### src/rtl/jtag_host_pkg.sv
// Shared types and constants for the JTAG host driver.
package jtag_host_pkg;
  typedef enum logic [1:0] {IDLE, LOW, HIGH, DONE} state_e;

  localparam int JTAG_MAX_BITS = 32;
  localparam int JTAG_LEN_W    = 5;
  localparam int JTAG_MIN_HALF = 4;

  // The last bit of a command carries its own TMS value so a shift can exit in one go.
  function automatic logic tms_for_bit(input logic [JTAG_LEN_W-1:0] idx,
                                       input logic [JTAG_LEN_W-1:0] len,
                                       input logic tms, input logic tms_last);
    return (idx == len) ? tms_last : tms;
  endfunction
endpackage

### src/rtl/jtag_host_if.sv
// Command/response handshake bundle between a harness and the JTAG host driver.
interface jtag_host_if;
  logic                                  i_cmdValid;
  logic                                  o_cmdReady;
  logic [jtag_host_pkg::JTAG_LEN_W-1:0]  i_cmdLen;
  logic [jtag_host_pkg::JTAG_MAX_BITS-1:0] i_cmdData;
  logic                                  i_cmdTms;
  logic                                  i_cmdTmsLast;
  logic                                  o_rspValid;
  logic                                  i_rspReady;
  logic [jtag_host_pkg::JTAG_MAX_BITS-1:0] o_rspData;

  modport master (
    output i_cmdValid, i_cmdLen, i_cmdData, i_cmdTms, i_cmdTmsLast, i_rspReady,
    input  o_cmdReady, o_rspValid, o_rspData
  );

  modport slave (
    input  i_cmdValid, i_cmdLen, i_cmdData, i_cmdTms, i_cmdTmsLast, i_rspReady,
    output o_cmdReady, o_rspValid, o_rspData
  );
endinterface

### src/rtl/jtag_host_driver_tdo_sync.sv
// Two-flop synchronizer bringing the responder's TDO into the system clock domain.
module tdo_synchronizer (
  input  logic i_clk,
  input  logic i_rst,
  input  logic i_d,
  output logic o_q
);
  logic meta_q, sync_q;

  always_ff @(posedge i_clk or posedge i_rst) begin
    if (i_rst) begin
      meta_q <= 1'b0;
      sync_q <= 1'b0;
    end else begin
      meta_q <= i_d;
      sync_q <= meta_q;
    end
  end

  assign o_q = sync_q;
endmodule

### src/rtl/jtag_host_driver.sv
// Host-side JTAG initiator: shifts one 1..32 bit command out on a divided TCK and returns captured TDO.
module jtag_host_driver
  import jtag_host_pkg::*;
#(
  parameter int HALF_PERIOD = 4,
  parameter bit SYNC_TDO    = 1'b1
) (
  input  logic        i_clk,
  input  logic        i_rst,
  jtag_host_if.slave  host,
  output logic        o_jtagTCK,
  output logic        o_jtagTMS,
  output logic        o_jtagTDI,
  input  logic        i_jtagTDO,
  output logic        o_busy
);
  localparam int CNT_W = (HALF_PERIOD > 1) ? $clog2(HALF_PERIOD) : 1;
  localparam logic [CNT_W-1:0] CNT_LOAD = CNT_W'(HALF_PERIOD - 1);

  if (HALF_PERIOD < JTAG_MIN_HALF || HALF_PERIOD > 255) begin : g_bad_half
    $error("jtag_host_driver: HALF_PERIOD must be within 4..255");
  end

  state_e                   state_q, state_d;
  logic [CNT_W-1:0]         cnt_q, cnt_d;
  logic [JTAG_LEN_W-1:0]    idx_q, idx_d, idx_n, len_q, len_d;
  logic [JTAG_MAX_BITS-1:0] data_q, data_d, rsp_q, rsp_d;
  logic tms_q, tms_d, tms_last_q, tms_last_d;
  logic tck_q, tck_d, tms_out_q, tms_out_d, tdi_q, tdi_d;
  logic ready_q, ready_d, rsp_valid_q, rsp_valid_d, busy_q, busy_d;
  logic tdo_s, phase_end;

  if (SYNC_TDO) begin : g_sync
    tdo_synchronizer u_sync (.i_clk(i_clk), .i_rst(i_rst), .i_d(i_jtagTDO), .o_q(tdo_s));
  end else begin : g_direct
    assign tdo_s = i_jtagTDO;
  end

  always_comb begin
    state_d    = state_q;
    cnt_d      = cnt_q;
    idx_d      = idx_q;
    idx_n      = idx_q + JTAG_LEN_W'(1);
    len_d      = len_q;
    data_d     = data_q;
    rsp_d      = rsp_q;
    tms_d      = tms_q;
    tms_last_d = tms_last_q;
    tms_out_d  = tms_out_q;
    tdi_d      = tdi_q;
    phase_end  = (cnt_q == '0);

    unique case (state_q)
      IDLE: begin
        if (ready_q && host.i_cmdValid) begin
          len_d      = host.i_cmdLen;
          data_d     = host.i_cmdData;
          tms_d      = host.i_cmdTms;
          tms_last_d = host.i_cmdTmsLast;
          rsp_d      = '0;
          idx_d      = '0;
          cnt_d      = CNT_LOAD;
          tdi_d      = host.i_cmdData[0];
          tms_out_d  = tms_for_bit('0, host.i_cmdLen, host.i_cmdTms, host.i_cmdTmsLast);
          state_d    = LOW;
        end
      end
      LOW: begin
        if (phase_end) begin
          cnt_d   = CNT_LOAD;
          state_d = HIGH;
        end else begin
          cnt_d = cnt_q - CNT_W'(1);
        end
      end
      HIGH: begin
        if (phase_end) begin
          rsp_d[idx_q] = tdo_s;
          if (idx_q == len_q) begin
            state_d = DONE;
          end else begin
            idx_d     = idx_n;
            cnt_d     = CNT_LOAD;
            tdi_d     = data_q[idx_n];
            tms_out_d = tms_for_bit(idx_n, len_q, tms_q, tms_last_q);
            state_d   = LOW;
          end
        end else begin
          cnt_d = cnt_q - CNT_W'(1);
        end
      end
      DONE: begin
        if (host.i_rspReady) state_d = IDLE;
      end
      default: state_d = IDLE;
    endcase

    // Status outputs are registered copies of the upcoming state.
    tck_d       = (state_d == HIGH);
    ready_d     = (state_d == IDLE);
    rsp_valid_d = (state_d == DONE);
    busy_d      = (state_d != IDLE);
  end

  always_ff @(posedge i_clk or posedge i_rst) begin
    if (i_rst) begin
      state_q     <= IDLE;
      cnt_q       <= '0;
      idx_q       <= '0;
      rsp_q       <= '0;
      tck_q       <= 1'b0;
      tms_out_q   <= 1'b1;
      tdi_q       <= 1'b0;
      ready_q     <= 1'b0;
      rsp_valid_q <= 1'b0;
      busy_q      <= 1'b0;
    end else begin
      state_q     <= state_d;
      cnt_q       <= cnt_d;
      idx_q       <= idx_d;
      rsp_q       <= rsp_d;
      tck_q       <= tck_d;
      tms_out_q   <= tms_out_d;
      tdi_q       <= tdi_d;
      ready_q     <= ready_d;
      rsp_valid_q <= rsp_valid_d;
      busy_q      <= busy_d;
    end
  end

  // Command payload is only consumed after acceptance, so it needs no reset.
  always_ff @(posedge i_clk) begin
    len_q      <= len_d;
    data_q     <= data_d;
    tms_q      <= tms_d;
    tms_last_q <= tms_last_d;
  end

  assign host.o_cmdReady = ready_q;
  assign host.o_rspValid = rsp_valid_q;
  assign host.o_rspData  = rsp_q;
  assign o_jtagTCK       = tck_q;
  assign o_jtagTMS       = tms_out_q;
  assign o_jtagTDI       = tdi_q;
  assign o_busy          = busy_q;
endmodule
### src/flat_wrapper.sv
// flat-port wrapper written by rule: the top's interface ports become plain ports
module jtag_host_driver_flat import jtag_host_pkg::*;
#(
  parameter int HALF_PERIOD = 4,
  parameter bit SYNC_TDO    = 1'b1
)
  (i_clk, i_rst, o_jtagTCK, o_jtagTMS, o_jtagTDI, i_jtagTDO, o_busy, host_i_cmdValid, host_i_cmdLen, host_i_cmdData, host_i_cmdTms, host_i_cmdTmsLast, host_i_rspReady, host_o_cmdReady, host_o_rspValid, host_o_rspData);
  jtag_host_if host_i ();
  input  logic i_clk;
  input  logic i_rst;
  output logic o_jtagTCK;
  output logic o_jtagTMS;
  output logic o_jtagTDI;
  input  logic i_jtagTDO;
  output logic o_busy;
  input wire logic [$bits(host_i.i_cmdValid)-1:0] host_i_cmdValid;
  input wire logic [$bits(host_i.i_cmdLen)-1:0] host_i_cmdLen;
  input wire logic [$bits(host_i.i_cmdData)-1:0] host_i_cmdData;
  input wire logic [$bits(host_i.i_cmdTms)-1:0] host_i_cmdTms;
  input wire logic [$bits(host_i.i_cmdTmsLast)-1:0] host_i_cmdTmsLast;
  input wire logic [$bits(host_i.i_rspReady)-1:0] host_i_rspReady;
  output wire logic [$bits(host_i.o_cmdReady)-1:0] host_o_cmdReady;
  output wire logic [$bits(host_i.o_rspValid)-1:0] host_o_rspValid;
  output wire logic [$bits(host_i.o_rspData)-1:0] host_o_rspData;
  assign host_i.i_cmdValid = host_i_cmdValid;
  assign host_i.i_cmdLen = host_i_cmdLen;
  assign host_i.i_cmdData = host_i_cmdData;
  assign host_i.i_cmdTms = host_i_cmdTms;
  assign host_i.i_cmdTmsLast = host_i_cmdTmsLast;
  assign host_i.i_rspReady = host_i_rspReady;
  assign host_o_cmdReady = host_i.o_cmdReady;
  assign host_o_rspValid = host_i.o_rspValid;
  assign host_o_rspData = host_i.o_rspData;
  jtag_host_driver #(.HALF_PERIOD(HALF_PERIOD), .SYNC_TDO(SYNC_TDO)) u_core (.i_clk(i_clk), .i_rst(i_rst), .host(host_i), .o_jtagTCK(o_jtagTCK), .o_jtagTMS(o_jtagTMS), .o_jtagTDI(o_jtagTDI), .i_jtagTDO(i_jtagTDO), .o_busy(o_busy));
endmodule
### config.mk
export PLATFORM = asap7
export DESIGN_NAME = jtag_host_driver_flat
export DESIGN_NICKNAME = d
export VERILOG_FILES = /design/src/rtl/jtag_host_pkg.sv /design/src/rtl/jtag_host_if.sv /design/src/rtl/jtag_host_driver_tdo_sync.sv /design/src/rtl/jtag_host_driver.sv /design/src/flat_wrapper.sv
export SDC_FILE = /design/constraint.sdc
export NUM_CORES = 1
export LEC_CHECK = 0
export BUFFER_PORTS_ARGS = -buffer_cell BUFx2_ASAP7_75t_R
export CORE_MARGIN = 1
export CORE_UTILIZATION = 45
export CORNER = TC
export DETAILED_ROUTE_END_ITERATION = 12
export PLACE_DENSITY = 0.64
export SYNTH_ARGS = -nofsm -noshare
export SYNTH_HDL_FRONTEND = slang
export SYNTH_HIERARCHICAL = 1
export SYNTH_MINIMUM_KEEP_SIZE = 0
export SYNTH_SLANG_ARGS = --single-unit
### constraint.sdc
# times in ps, capacitances in fF
create_clock -name i_clk -period 310 [get_ports i_clk]
set_clock_uncertainty 5 [all_clocks]
set_input_delay 15.5 -clock i_clk [delete_from_list [all_inputs] [get_ports i_clk]]
set_output_delay 15.5 -clock i_clk [all_outputs]
set_load 1 [all_outputs]
* Word level (Yosys, flattened, before mapping)
Index checks and enable logic that the tools add are counted.
Word-level totals: input port bits 44, register bits 88, word-level logic and storage cells 78
Cells by class: add/sub/neg operators 2, reduce and logical (&&, ||, !) cells 13, equality and inequality tests 11, muxes and demuxes 33, order comparisons 3
Operators by type and width (number):
- $mux 32 | 2
- $pmux 32 s2 | 1
- $bwmux 32 | 1
- $mux 2 | 9
- $mux 5 | 3
- $lt 5x6->1 const B | 2
- $eq 5x5->1 | 2
- $mux 1 | 10
- $pmux 5 s2 | 1
- $eq 2x2->1 const B | 4
- $pmux 2 s4 | 1
- $logic_not 2->1 | 3
- $pmux 2 s3 | 1
- $reduce_and 3->1 | 2
- $add 5x1->5 const B | 1
- $bmux 1 s5 | 1
- $demux 1 s5 | 1
- $ge 5x1->1 const B | 1
- $logic_not 5->1 | 1
- $ne 2x1->1 const B | 2
- $pmux 1 s2 | 2
- $reduce_and 4->1 | 1
- $reduce_bool 2->1 | 2
- $ne 3x3->1 const B | 1
- other kinds (6) | 7

* Longest topological paths before layout
Gate-level depths: netlist of run 1.
depth after elaboration 7, depth in mapped cells 9

* Modules after synthesis
Netlist of run 1, hierarchy kept.
By module, submodules not included:
- jtag_host_driver | sequential area each 29.189 um2, cells each 515, instances 1, area an instance 66.645 um2
- tdo_synchronizer | sequential area each 0.758 um2, cells each 6, instances 1, area an instance 1.021 um2

* Least setup slack after synthesis of run 1
OpenSTA, ideal clock, no wires.
path type reg-to-reg, start reg u_core.idx_q[0], end reg u_core.tms_out_q (netlist: u_core/o_jtagTMS), period minus slack after synthesis 289.3 ps, library setup time 27.6 ps, data required time 277.4 ps, slack 20.7 ps, arrival 256.7 ps, cell stages (with the launch flop) 10, cell sequence DFFASRHQNx1 BUFx6f OR3x1 BUFx6f OR2x6 XNOR2x2 OA21x2 AOI21x1 OA21x2 OAI22x1
On the way: word-level cells in the longest chain between the ends 6, elaborated cells on any way between the ends 9, those cells by class 1 x add/sub; 3 x eq/ne; 4 x mux; 1 x reduce/logical
RTL lines:
- start, declared | line jtag_host_driver.sv:26 | logic [JTAG_LEN_W-1:0] idx_q, idx_d, idx_n, len_q, len_d;
- start signal, assigned | line jtag_host_driver.sv:120 | idx_q <= idx_d;
- $add 5x1->5 | line jtag_host_driver.sv:43 | idx_n = idx_q + JTAG_LEN_W'(1);
- $eq 5x5->1 | line jtag_host_pkg.sv:13 | return (idx == len) ? tms_last : tms;
- $mux 1 | line jtag_host_pkg.sv:13
- $mux 1 | line jtag_host_driver.sv:79 | if (idx_q == len_q) begin
- $mux 1 | line jtag_host_driver.sv:77 | if (phase_end) begin
- $pmux 1 s2 | line jtag_host_driver.sv:53 | unique case (state_q)
- end signal, assigned | line jtag_host_driver.sv:123 | tms_out_q <= tms_out_d;
- end, declared | line jtag_host_driver.sv:29 | logic tck_q, tck_d, tms_out_q, tms_out_d, tdi_q, tdi_d;
Parallel ways exist; a longest one is shown, timed or not. The select of a mux whose other input is x is not followed. A chain may end at the register's enable or synchronous reset.

* Final worst setup path of run 1
start reg u_core.idx_q[0], end reg u_core.tdi_q (netlist: u_core/o_jtagTDI)
On the way: word-level cells in the longest chain between the ends 6, elaborated cells on any way between the ends 9, those cells by class 1 x add/sub; 2 x eq/ne; 5 x mux; 1 x reduce/logical
RTL lines:
- $add 5x1->5 | line jtag_host_driver.sv:43
- $bmux 1 s5 | line jtag_host_driver.sv:84 | tdi_d = data_q[idx_n];
- $mux 1 (implied by the code) | line jtag_host_driver.sv:84
- $mux 1 | line jtag_host_driver.sv:79
- $mux 1 | line jtag_host_driver.sv:77
- $pmux 1 s2 | line jtag_host_driver.sv:53
- end signal, assigned | line jtag_host_driver.sv:124 | tdi_q <= tdi_d;
- end, declared | line jtag_host_driver.sv:29
Parallel ways exist; a longest one is shown, timed or not. The select of a mux whose other input is x is not followed.

==> impl_metrics.yaml, run 1 <==
floorplanning:
  die_h_um: 14.3
  core_um2: 148
  num_rows: 45
  start_util: 0.456
  die_w_um: 14.3
  ioPinCount: 82
  dieArea_um2: 203
yosys:
  synth_commonest_cells: "AO21x1, INVx1, NAND2x1, DFFASRHQNx1, DFFHQNx1"
  netlist_instances: 521
  yosys.cell_types.count: 29
  synth_area_um2: 67.7
  synth_top_area_cell: "DFFASRHQNx1"
  seq_area_frac_synth: 0.443
  synth_most_common_cell: "AO21x1"
  synth_ff_type: "DFFASRHQNx1"
  synth.top_cell.area_share: 0.275
  synthArstFlopShare: 0.557
  synth.area.top_cells: "DFFASRHQNx1, DFFHQNx1, AO21x1"
  synth_seq_cells: 88
  avgSynthCellArea_um2: 0.130
  yosysWarnings: 34
timing:
  slew_viol_final: 0
  rsz0062_at_grt: "no"
  setup_viol: 0
  slew_headroom: 0.695
  post-route-period-util: 0.966
  fin_crit_ps: 300
  finalHoldViolCount: 0
  max_freq_mhz: 3340
  worst_pin_slew_ps: 97.7
  finalSetupTns_ps: 0
cts:
  h-tree-depth: 3
  root_buffer: "BUFx4"
  clock_latency_ps: 64
  cts.clk_slew.worst_paths_ps: 25
  clk_path_buf_depth: 2
  cts_buffers: 9
  cts_tree: "done"
  cts.sinks: 88
worst_hold_path:
  worstHoldPathType: "in -> reg"
power_and_ir_drop:
  vdd_drop_max_uv: 4230
  p_per_area_nw_per_um2: 17200
  total_leakage_power_nw: 71.5
global_routing:
  grt_max_degree: 60
  grt_pass1_wl_um: 2340
  grt_use_total: 0.0867
  grt_overflow: 0
  grt_pass1_vias: 5253
critical_path:
  start_kind: "register"
  crit_fanout: 11
  critPathArrivalTime_ps: 355
  path_class: "reg -> reg"
  crit_required_ps: 366
  critPathCaptureType: "register"
layout:
  layout-drive-gt1-share: 0.404
  nets: 801
  final_util: 0.591
  area_growth_pct: 29.6
  antennaDiodeCount: 0
route:
  vias: 5307
  drt_iter0_markers: 93
  viasPerCell: 6.23
  ant_nets: 0
  wl_um: 1400
  drc: 0
  wl_per_cell_um: 1.65
  dr.pass1.iters: 4
status:
  status: "finished, final reports clean"
placement:
  numPortBuffers: 81
  dp_hpwl_um: 986
  gp_congestion: 0.571
flow_run:
  drv_cap: 0
[power by group]
group / switching (mW) / total, mW / internal (mW)
logic: 0.359 / 0.762 / 0.403
registers: 0.0746 / 0.531 / 0.456
clock network: 0.110 / 0.213 / 0.103
[area by class of cell]
type	instances	area, µm²
clock buffer	14	1.74
clock inverter	2	0.117
fill	817	60.6
inverter	74	3.35
multi-input combinational	321	31.3
sequential	88	29.9
tap	90	2.62
tie	49	2.14
timing repair buffer	214	16.4
[state kept, by name, summed over array words and instances (netlist names), 2 cells and up]
signal	count
u_core/idx_q	5
u_core/cnt_q	2
u_core/state_q	2
u_core/len_q	5
u_core/data_q	32
u_core/host.o_rspData	32
[metrics by stage]
stage	setup WS, ps	hold slack [ps]	cell area (µm²)	power, mW	std cells
floorplan	20.7	-7.68	69.7	1.14	568
global placement	4.03	14.2	77.8	1.23	727
detailed placement	2.24	14.7	77.8	1.24	727
CTS	8.06	0.0899	87.6	1.51	851
global route	4.84	2.55	87.7	1.57	852
finish	10.5	4.93	87.7	1.51	852
[per-layer routing]
metal	global-route usage	vias up	wire [µm]
M7	0	-	0
M1	-	2153	-
M4	0.0239	50	81
M6	0	0	0
M5	0.0325	0	54
M2	0.181	2876	543
M3	0.184	228	723
[worst max-delay path, cell delays in order, from the launching register on]
cell and delay, ps:
DFFASRHQNx1 81, BUFx3 38, XNOR2x2 40, NAND3x1 21, NAND2x1 27, AO21x1 28
OR4x1 35, OA21x2 18
[path summary, 6_finish.rpt]
check	from	to	slack (ps)	depth (start not counted)
max	u_core/idx_q[0]$_DFFE_PP0P_	u_core/o_jtagTDI$_DFFE_PP0P_	10	7
min in group asynchronous	i_rst	u_core/g_sync.u_sync/o_q$_DFF_PP0_	9	6
max reg2reg	u_core/idx_q[0]$_DFFE_PP0P_	u_core/o_jtagTDI$_DFFE_PP0P_	10	7
max in group asynchronous	i_rst	u_core/host.o_rspData[29]$_DFFE_PP0P_	204	6
min reg2reg	u_core/g_sync.u_sync/meta_q$_DFF_PP0_	u_core/g_sync.u_sync/o_q$_DFF_PP0_	46	1
min	host_i_cmdValid	u_core/data_q[9]$_DFFE_PP_	5	5
[placed cells by master, fill, tap and decap left out]
cell	n
OAI22x1	2
AO21x1	84
AOI21x1	2
BUFx10	3
AND4x1	5
BUFx8	1
AND3x1	13
XNOR2x2	12
BUFx4	9
NAND3x1	1
OAI21x1	8
OR4x1	1
NAND2x1	58
OR5x1	2
INVx3	4
DFFHQNx1	39
AO32x1	30
OR2x6	1
DFFASRHQNx1	49
BUFx3	18
BUFx4f	2
OA211x2	17
OR3x1	12
TIEHIx1	49
XNOR2x1	1
BUFx2	189
INVx1	70
INVx2	2
NOR3x1	1
NOR2x1	27
AND2x2	34
OA21x2	10
BUFx6f	6
[cells by family after synthesis]
group / synth area share
AOI/OAI and AO/OA: 0.226
xor gates and xnor gates: 0.0310
buffers and inverters: 0.0929
DFF: 0.443
other: 0.00129
and+or+nand+nor: 0.206
[what timing repair did]
action                                  CTS  global route
gates cloned                              0             0
hold buffers                            107             1
setup buffers                             1             0
pin swaps                                 0             0
endpoints found under the setup margin    1             1
resized for setup                         0             1
hold endpoints to repair                 69             1
No activity file was read; power rests on OpenSTA's default activity.
==> inputs of run 2 (changes only) <==
--- a/config.mk
+++ b/config.mk
@@ -5,6 +5,7 @@
 export SDC_FILE = /design/constraint.sdc
 export NUM_CORES = 1
 export LEC_CHECK = 0
+export ABC_AREA = 1
 export BUFFER_PORTS_ARGS = -buffer_cell BUFx2_ASAP7_75t_R
 export CORE_MARGIN = 1
 export CORE_UTILIZATION = 45
==> run 2 against run 1 <==
Effect of this change:
- sequential share of layout area fell by 1.2 points
- cell area rose by 3.6%
- worst hold slack got worse by 1.1 ps
- fmax rose by 0.46%
- final cell count rose by 2.2%
- clock power fell by 13%
- total power fell by 66%
- critical path depth rose by 1
- synthesized cell count fell by 3.1%
- die area rose by 1.4%
- largest power group is now sequential cells
- highest routed layer unchanged
==> impl_metrics.yaml, run 2 <==
global_routing:
  grt_overflow: 0
  grt_max_degree: 79
  grt_use_total: 0.0851
  grt_pass1_vias: 4998
  grt_pass1_wl_um: 2300
timing:
  worst_pin_slew_ps: 186
  fin_crit_ps: 298
  slew_headroom: 0.418
  post-route-period-util: 0.962
  layout_setup_ws_ps: 11.9
  finalHoldViolCount: 0
  rsz0062_at_grt: "no"
  slew_viol_final: 0
  setup_viol: 0
  max_freq_mhz: 3350
cts:
  clock_latency_ps: 65
  cts_buffers: 9
  root_buffer: "BUFx4"
  cts.sinks: 88
  clk_path_buf_depth: 2
  h-tree-depth: 3
  cts.clk_slew.worst_paths_ps: 27
  cts_tree: "done"
layout:
  stdcell_count: 871
  final_common_cell: "BUFx2"
  fill_cells: 796
  final_area_um2: 90.9
  final_util: 0.608
  layout-drive-gt1-share: 0.380
  nets: 820
  antennaDiodeCount: 0
  area_growth_pct: 32.2
  mostFrequentLayoutCells: "BUFx2, NOR2x1, INVx1, AO21x1"
critical_path:
  cp_common_cell: "AOI21x1"
  crit_required_ps: 353
  cp_slowest_cell: "DFFASRHQNx1"
  crit_chain: "NOR2x1, INVx1, BUFx3, OAI22x1, NOR3x1, OAI21x1, AOI21x1, AOI21x1"
  critPathCaptureType: "register"
  critPathMaxStageDelay_ps: 79
  path_class: "reg -> reg"
  critPathArrivalTime_ps: 341
  reg2reg_depth: 8
  crit_fanout: 9
  start_kind: "register"
route:
  wl_m4_um: 98
  m2_length_um: 538
  vias: 5165
  wl_per_cell_um: 1.61
  drc: 0
  wl_um: 1400
  ant_nets: 0
  drt_iter0_markers: 58
  dr.pass1.iters: 4
  viasPerCell: 5.93
  wl_m3_um: 706
status:
  status: "finished, final reports clean"
power_and_ir_drop:
  vdd_drop_max_uv: 2180
  p_per_area_nw_per_um2: 5550
  total_leakage_power_nw: 85.2
yosys:
  synth_area_um2: 68.8
  avgSynthCellArea_um2: 0.136
  synth.area.top_cells: "DFFASRHQNx1, DFFHQNx1, NOR2x1"
  synthArstFlopShare: 0.557
  synth_most_common_cell: "NOR2x1"
  yosys.cell_types.count: 35
  synth_commonest_cells: "NOR2x1, INVx1, AO21x1, DFFASRHQNx1, NAND2x1"
  yosysWarnings: 34
  seq_area_frac_synth: 0.435
  synth_top_area_cell: "DFFASRHQNx1"
  synth.top_cell.area_share: 0.270
  synth_ff_type: "DFFASRHQNx1"
  netlist_instances: 505
  synth_seq_cells: 88
placement:
  place_ws_ps: -5.39
  numPortBuffers: 81
  placed_cell_area_um2: 79.8
  place_inst: 726
  gp_congestion: 0.568
  dp_hpwl_um: 1010
floorplanning:
  core_um2: 150
  start_util: 0.460
  ioPinCount: 82
  dieArea_um2: 206
  die_h_um: 14.4
  die_w_um: 14.4
  num_rows: 45
flow_run:
  drv_cap: 0
worst_hold_path:
  worstHoldPathType: "in -> reg"
  hold_path_depth: 6
==> run 2: cell types whose count changed in the layout (fill, tap and decap cells not counted), moves of 18 or more <==
cell,change
AO32x1,-30
OAI21x1,+28
AND2x2,-29
AO21x1,-24
NOR2x1,+46
BUFx2,+18
NAND2x1,-18
==> run 2: metrics by stage <==
step | power, mW | hold slack [ps] | setup TNS (ps)
after global placement | 0.311 | 14.5 | 0
after CTS | 0.507 | 1.69 | 0
after floorplan | 0.297 | -7.68 | 0
after global routing | 0.520 | 2.10 | 0
after detailed placement | 0.311 | 14.9 | -67.2
final | 0.505 | 3.78 | 0
==> run 2: power breakdown <==
| group | leakage, nW | internal (mW) | total (mW) | switching (mW) |
|---|---|---|---|---|
| clock | 1.73 | 0.0707 | 0.186 | 0.115 |
| combinational | 67.0 | 0.0242 | 0.0425 | 0.0183 |
| sequential | 16.5 | 0.275 | 0.276 | 0.000942 |
==> run 2: kinds of logic after synthesis <==
logic type             count (synthesis)  synth area share
AO/OA/AOI/OAI                        154             0.251
AND/OR/NAND/NOR                      146             0.201
flip-flops                            88             0.435
buffers and inverters                103            0.0835
XOR/XNOR                              12            0.0280
other                                  2           0.00127
==> run 2: area by class of cell <==
| class | count | area, µm² | share of cell area |
|---|---|---|---|
| multi-input combinational | 312 | 33.0 | 0.363 |
| sequential | 88 | 29.9 | 0.329 |
| timing repair buffer | 233 | 17.7 | 0.194 |
| inverter | 83 | 4.01 | 0.0441 |
| tap | 90 | 2.62 | 0.0289 |
| tie | 49 | 2.14 | 0.0236 |
| clock buffer | 11 | 1.15 | 0.0127 |
| clock inverter | 5 | 0.365 | 0.00401 |
==> run 2: critical path, delay by kind of cell (launching register included) <==
kind,cells,cell delay [ps]
and+or+nand+nor,2,59
buffers and inverters,2,68
DFF,1,79
AOI/OAI and AO/OA,4,65
==> run 2: path summary, 6_finish.rpt <==
check                                                      start                                     to  slack [ps]
setup / recovery                     u_core/idx_q[0]$_DFFE_PP0P_           u_core/o_jtagTDI$_DFFE_PP0P_          12
hold / removal                                 host_i_cmdData[0]           u_core/o_jtagTDI$_DFFE_PP0P_           4
setup reg to reg                     u_core/idx_q[0]$_DFFE_PP0P_           u_core/o_jtagTDI$_DFFE_PP0P_          12
hold reg to reg            u_core/g_sync.u_sync/meta_q$_DFF_PP0_     u_core/g_sync.u_sync/o_q$_DFF_PP0_          46
max in group asynchronous                                  i_rst  u_core/host.o_rspData[29]$_DFFE_PP0P_         192
min in group asynchronous                                  i_rst     u_core/g_sync.u_sync/o_q$_DFF_PP0_          10
==> run 2: per-layer routing <==
metal | part of all wire | GRT usage
M7 | 0 | 0
M6 | 0 | 0
M5 | 0.041 | 0.0339
M4 | 0.070 | 0.0236
M3 | 0.50 | 0.174
M2 | 0.38 | 0.183
==> run 2: repair_timing <==
action	4_1_cts	5_1_grt
endpoints found under the hold margin	74	0
setup buffers	1	2
gates cloned	0	0
hold buffers	126	0
pin swaps	0	1
setup endpoints to repair	16	16
resized for setup	0	2
==> inputs of run 3 (changes only) <==
--- a/config.mk
+++ b/config.mk
@@ -11,9 +11,8 @@
 export CORE_UTILIZATION = 45
 export CORNER = TC
 export DETAILED_ROUTE_END_ITERATION = 12
-export PLACE_DENSITY = 0.64
+export HOLD_SLACK_MARGIN = 12.0
+export PLACE_DENSITY = 0.67
 export SYNTH_ARGS = -nofsm -noshare
 export SYNTH_HDL_FRONTEND = slang
-export SYNTH_HIERARCHICAL = 1
-export SYNTH_MINIMUM_KEEP_SIZE = 0
 export SYNTH_SLANG_ARGS = --single-unit
==> run 3 against run 2 <==
Effect of this change:
- area after synthesis is 3.2% higher
- clock power increased by 32%
- total power up 14%
- sequential share of layout area fell by 1.7 points
- first-iteration DRC count up 60%
- final cell count up 6.4%
- setup slack got worse by 0.83 ps
- critical path type unchanged
- largest cell class unchanged
- largest power group unchanged
==> impl_metrics.yaml, run 3 <==
cts:
  root_buffer: "BUFx4"
  clk_path_buf_depth: 2
  h-tree-depth: 3
  cts.sinks: 88
  post-cts-setup-buffers: 0
  cts.clk_slew.worst_paths_ps: 27
  ctsHoldBuffers: 151
  cts_buffers: 9
  clock_latency_ps: 65
  cts_resized: 0
  cts_tree: "done"
timing:
  rsz0062_at_grt: "no"
  slew_viol_final: 0
  fin_crit_ps: 299
  finalHoldViolCount: 0
  layout_setup_ws_ps: 11.0
  worst_pin_slew_ps: 169
  slew_headroom: 0.472
  whs_ps: 14.7
  post-route-period-util: 0.964
  max_freq_mhz: 3340
  finalSetupTns_ps: 0
  setup_viol: 0
route:
  dr.pass1.iters: 4
  wl_per_cell_um: 1.61
  m2_length_um: 553
  ant_nets: 0
  drt_iter0_markers: 93
  drc: 0
  wl_m3_um: 793
  viasPerCell: 5.85
  wl_m4_um: 100
  wl_um: 1500
  vias: 5420
layout:
  final_area_um2: 95.9
  final_util: 0.616
  antennaDiodeCount: 0
  nets: 874
  layout-drive-gt1-share: 0.400
  area_growth_pct: 35.1
  final_common_cell: "BUFx2"
  mostFrequentLayoutCells: "BUFx2, INVx1, NOR2x1, AO21x1"
global_routing:
  busiest_layer: "M3"
  grtUsagem2: 0.190
  grt_overflow: 0
  use_m3: 0.198
  grt_use_total: 0.0912
  grt_pass1_vias: 5500
  grt_pass1_wl_um: 2500
  grt_max_degree: 80
  use_m4: 0.0231
critical_path:
  crit_required_ps: 352
  cp_slowest_cell: "DFFASRHQNx1"
  crit_chain: "NOR2x1, BUFx3, XOR2x2, AOI21x1, OAI21x1, NAND2x1, AOI21x1, AOI21x1"
  cp_common_cell: "AOI21x1"
  critPathArrivalTime_ps: 341
  critPathMaxStageDelay_ps: 92
  crit_buf_inv: 1
  start_kind: "register"
  path_delay_family: "flip-flops"
  critPathCaptureType: "register"
  crit_fanout: 7
  path_class: "reg -> reg"
yosys:
  synth_commonest_cells: "INVx1, NOR2x1, AO21x1, DFFASRHQNx1, NAND2x1"
  synth.area.top_cells: "DFFASRHQNx1, DFFHQNx1, NOR2x1"
  yosys.cell_types.count: 28
  synth.top_cell.area_share: 0.262
  synth_most_common_cell: "INVx1"
  yosysWarnings: 1
  seq_area_frac_synth: 0.422
  avgSynthCellArea_um2: 0.133
  synth_top_area_cell: "DFFASRHQNx1"
  netlist_instances: 533
  synth_seq_cells: 88
  synthArstFlopShare: 0.557
  synth_area_um2: 71.0
  synth_ff_type: "DFFASRHQNx1"
status:
  status: "finished, final reports clean"
floorplanning:
  core_um2: 156
  dieArea_um2: 212
  ioPinCount: 82
  die_w_um: 14.6
  start_util: 0.456
  die_h_um: 14.6
  num_rows: 46
worst_hold_path:
  worstHoldPathType: "in -> async"
placement:
  gp_congestion: 0.564
  place_ws_ps: 14.9
  dp_hpwl_um: 1020
  placed_cell_area_um2: 82.4
  numPortBuffers: 81
power_and_ir_drop:
  p_per_area_nw_per_um2: 6000
  total_leakage_power_nw: 92.6
  vdd_drop_max_uv: 2490
flow_run:
  drv_cap: 0
==> run 3: cell types whose count changed in the layout (fill, tap and decap cells not counted), sizes merged, moves of 3 or more <==
cell | before | now
AO21 | 60 | 56
AOI21 | 19 | 32
AND3 | 2 | 14
BUF | 244 | 281
AND2 | 6 | 15
INV | 88 | 82
OR3 | 12 | 9
XNOR2 | 3 | 6
OAI21 | 36 | 28
==> run 3: cell type report <==
| type | instances | area, µm² |
|---|---|---|
| fill | 822 | 59.7 |
| multi-input combinational | 335 | 35.3 |
| sequential | 88 | 29.9 |
| timing repair buffer | 265 | 20.0 |
| inverter | 82 | 3.66 |
| tap | 92 | 2.68 |
| clock buffer | 16 | 2.19 |
| tie | 49 | 2.14 |
==> run 3: routing by layer <==
| metal | share of wire | up-vias |
|---|---|---|
| M1 | - | 2264 |
| M2 | 0.37 | 2898 |
| M3 | 0.53 | 210 |
| M4 | 0.067 | 48 |
| M5 | 0.033 | 0 |
| M6 | 0 | 0 |
| M7 | 0 | - |
==> run 3: cell families (layout without fill, tap and decap cells) <==
kind of cell,Yosys count,count (layout),share of synthesized area
buf+inv,109,363,0.0807
xor+xnor,15,15,0.0339
other cells,1,49,0.000616
simple gates,164,164,0.214
flops,88,88,0.422
compound gates,156,156,0.249
==> run 3: worst min-delay path, cell delays in order <==
cell and delay (ps):
BUFx2 15, BUFx2 17, BUFx2 18, INVx2 62
==> run 3: worst paths after layout <==
path                                                        from                                     to  slack [ps]  cells past startpoint
max in group asynchronous                                  i_rst   u_core.host.o_rspData[2]$_DFFE_PP0P_         194                      5
min in group i_clk                            host_i_cmdData[19]            u_core.data_q[19]$_DFFE_PP_          15                      5
hold / removal                                             i_rst  u_core.host.o_rspData[26]$_DFFE_PP0P_          15                      4
hold reg to reg            u_core.g_sync.u_sync.meta_q$_DFF_PP0_     u_core.g_sync.u_sync.o_q$_DFF_PP0_          40                      1
setup reg to reg                     u_core.idx_q[0]$_DFFE_PP0P_           u_core.o_jtagTDI$_DFFE_PP0P_          11                      8
setup / recovery                     u_core.idx_q[0]$_DFFE_PP0P_           u_core.o_jtagTDI$_DFFE_PP0P_          11                      8
==> run 3: through the flow <==
step | instances | power [mW]
2_1_floorplan | 581 | 0.303
3_5_place_dp | 756 | 0.316
4_1_cts | 923 | 0.576
3_3_place_gp | 756 | 0.316
6_report | 927 | 0.575
5_1_grt | 927 | 0.591
==> run 3: where the power goes <==
part / leakage, nW / internal [mW] / switching [mW]
sequential: 16.9 / 0.281 / 0.000804
clock: 2.92 / 0.134 / 0.111
combinational: 72.8 / 0.0283 / 0.0195
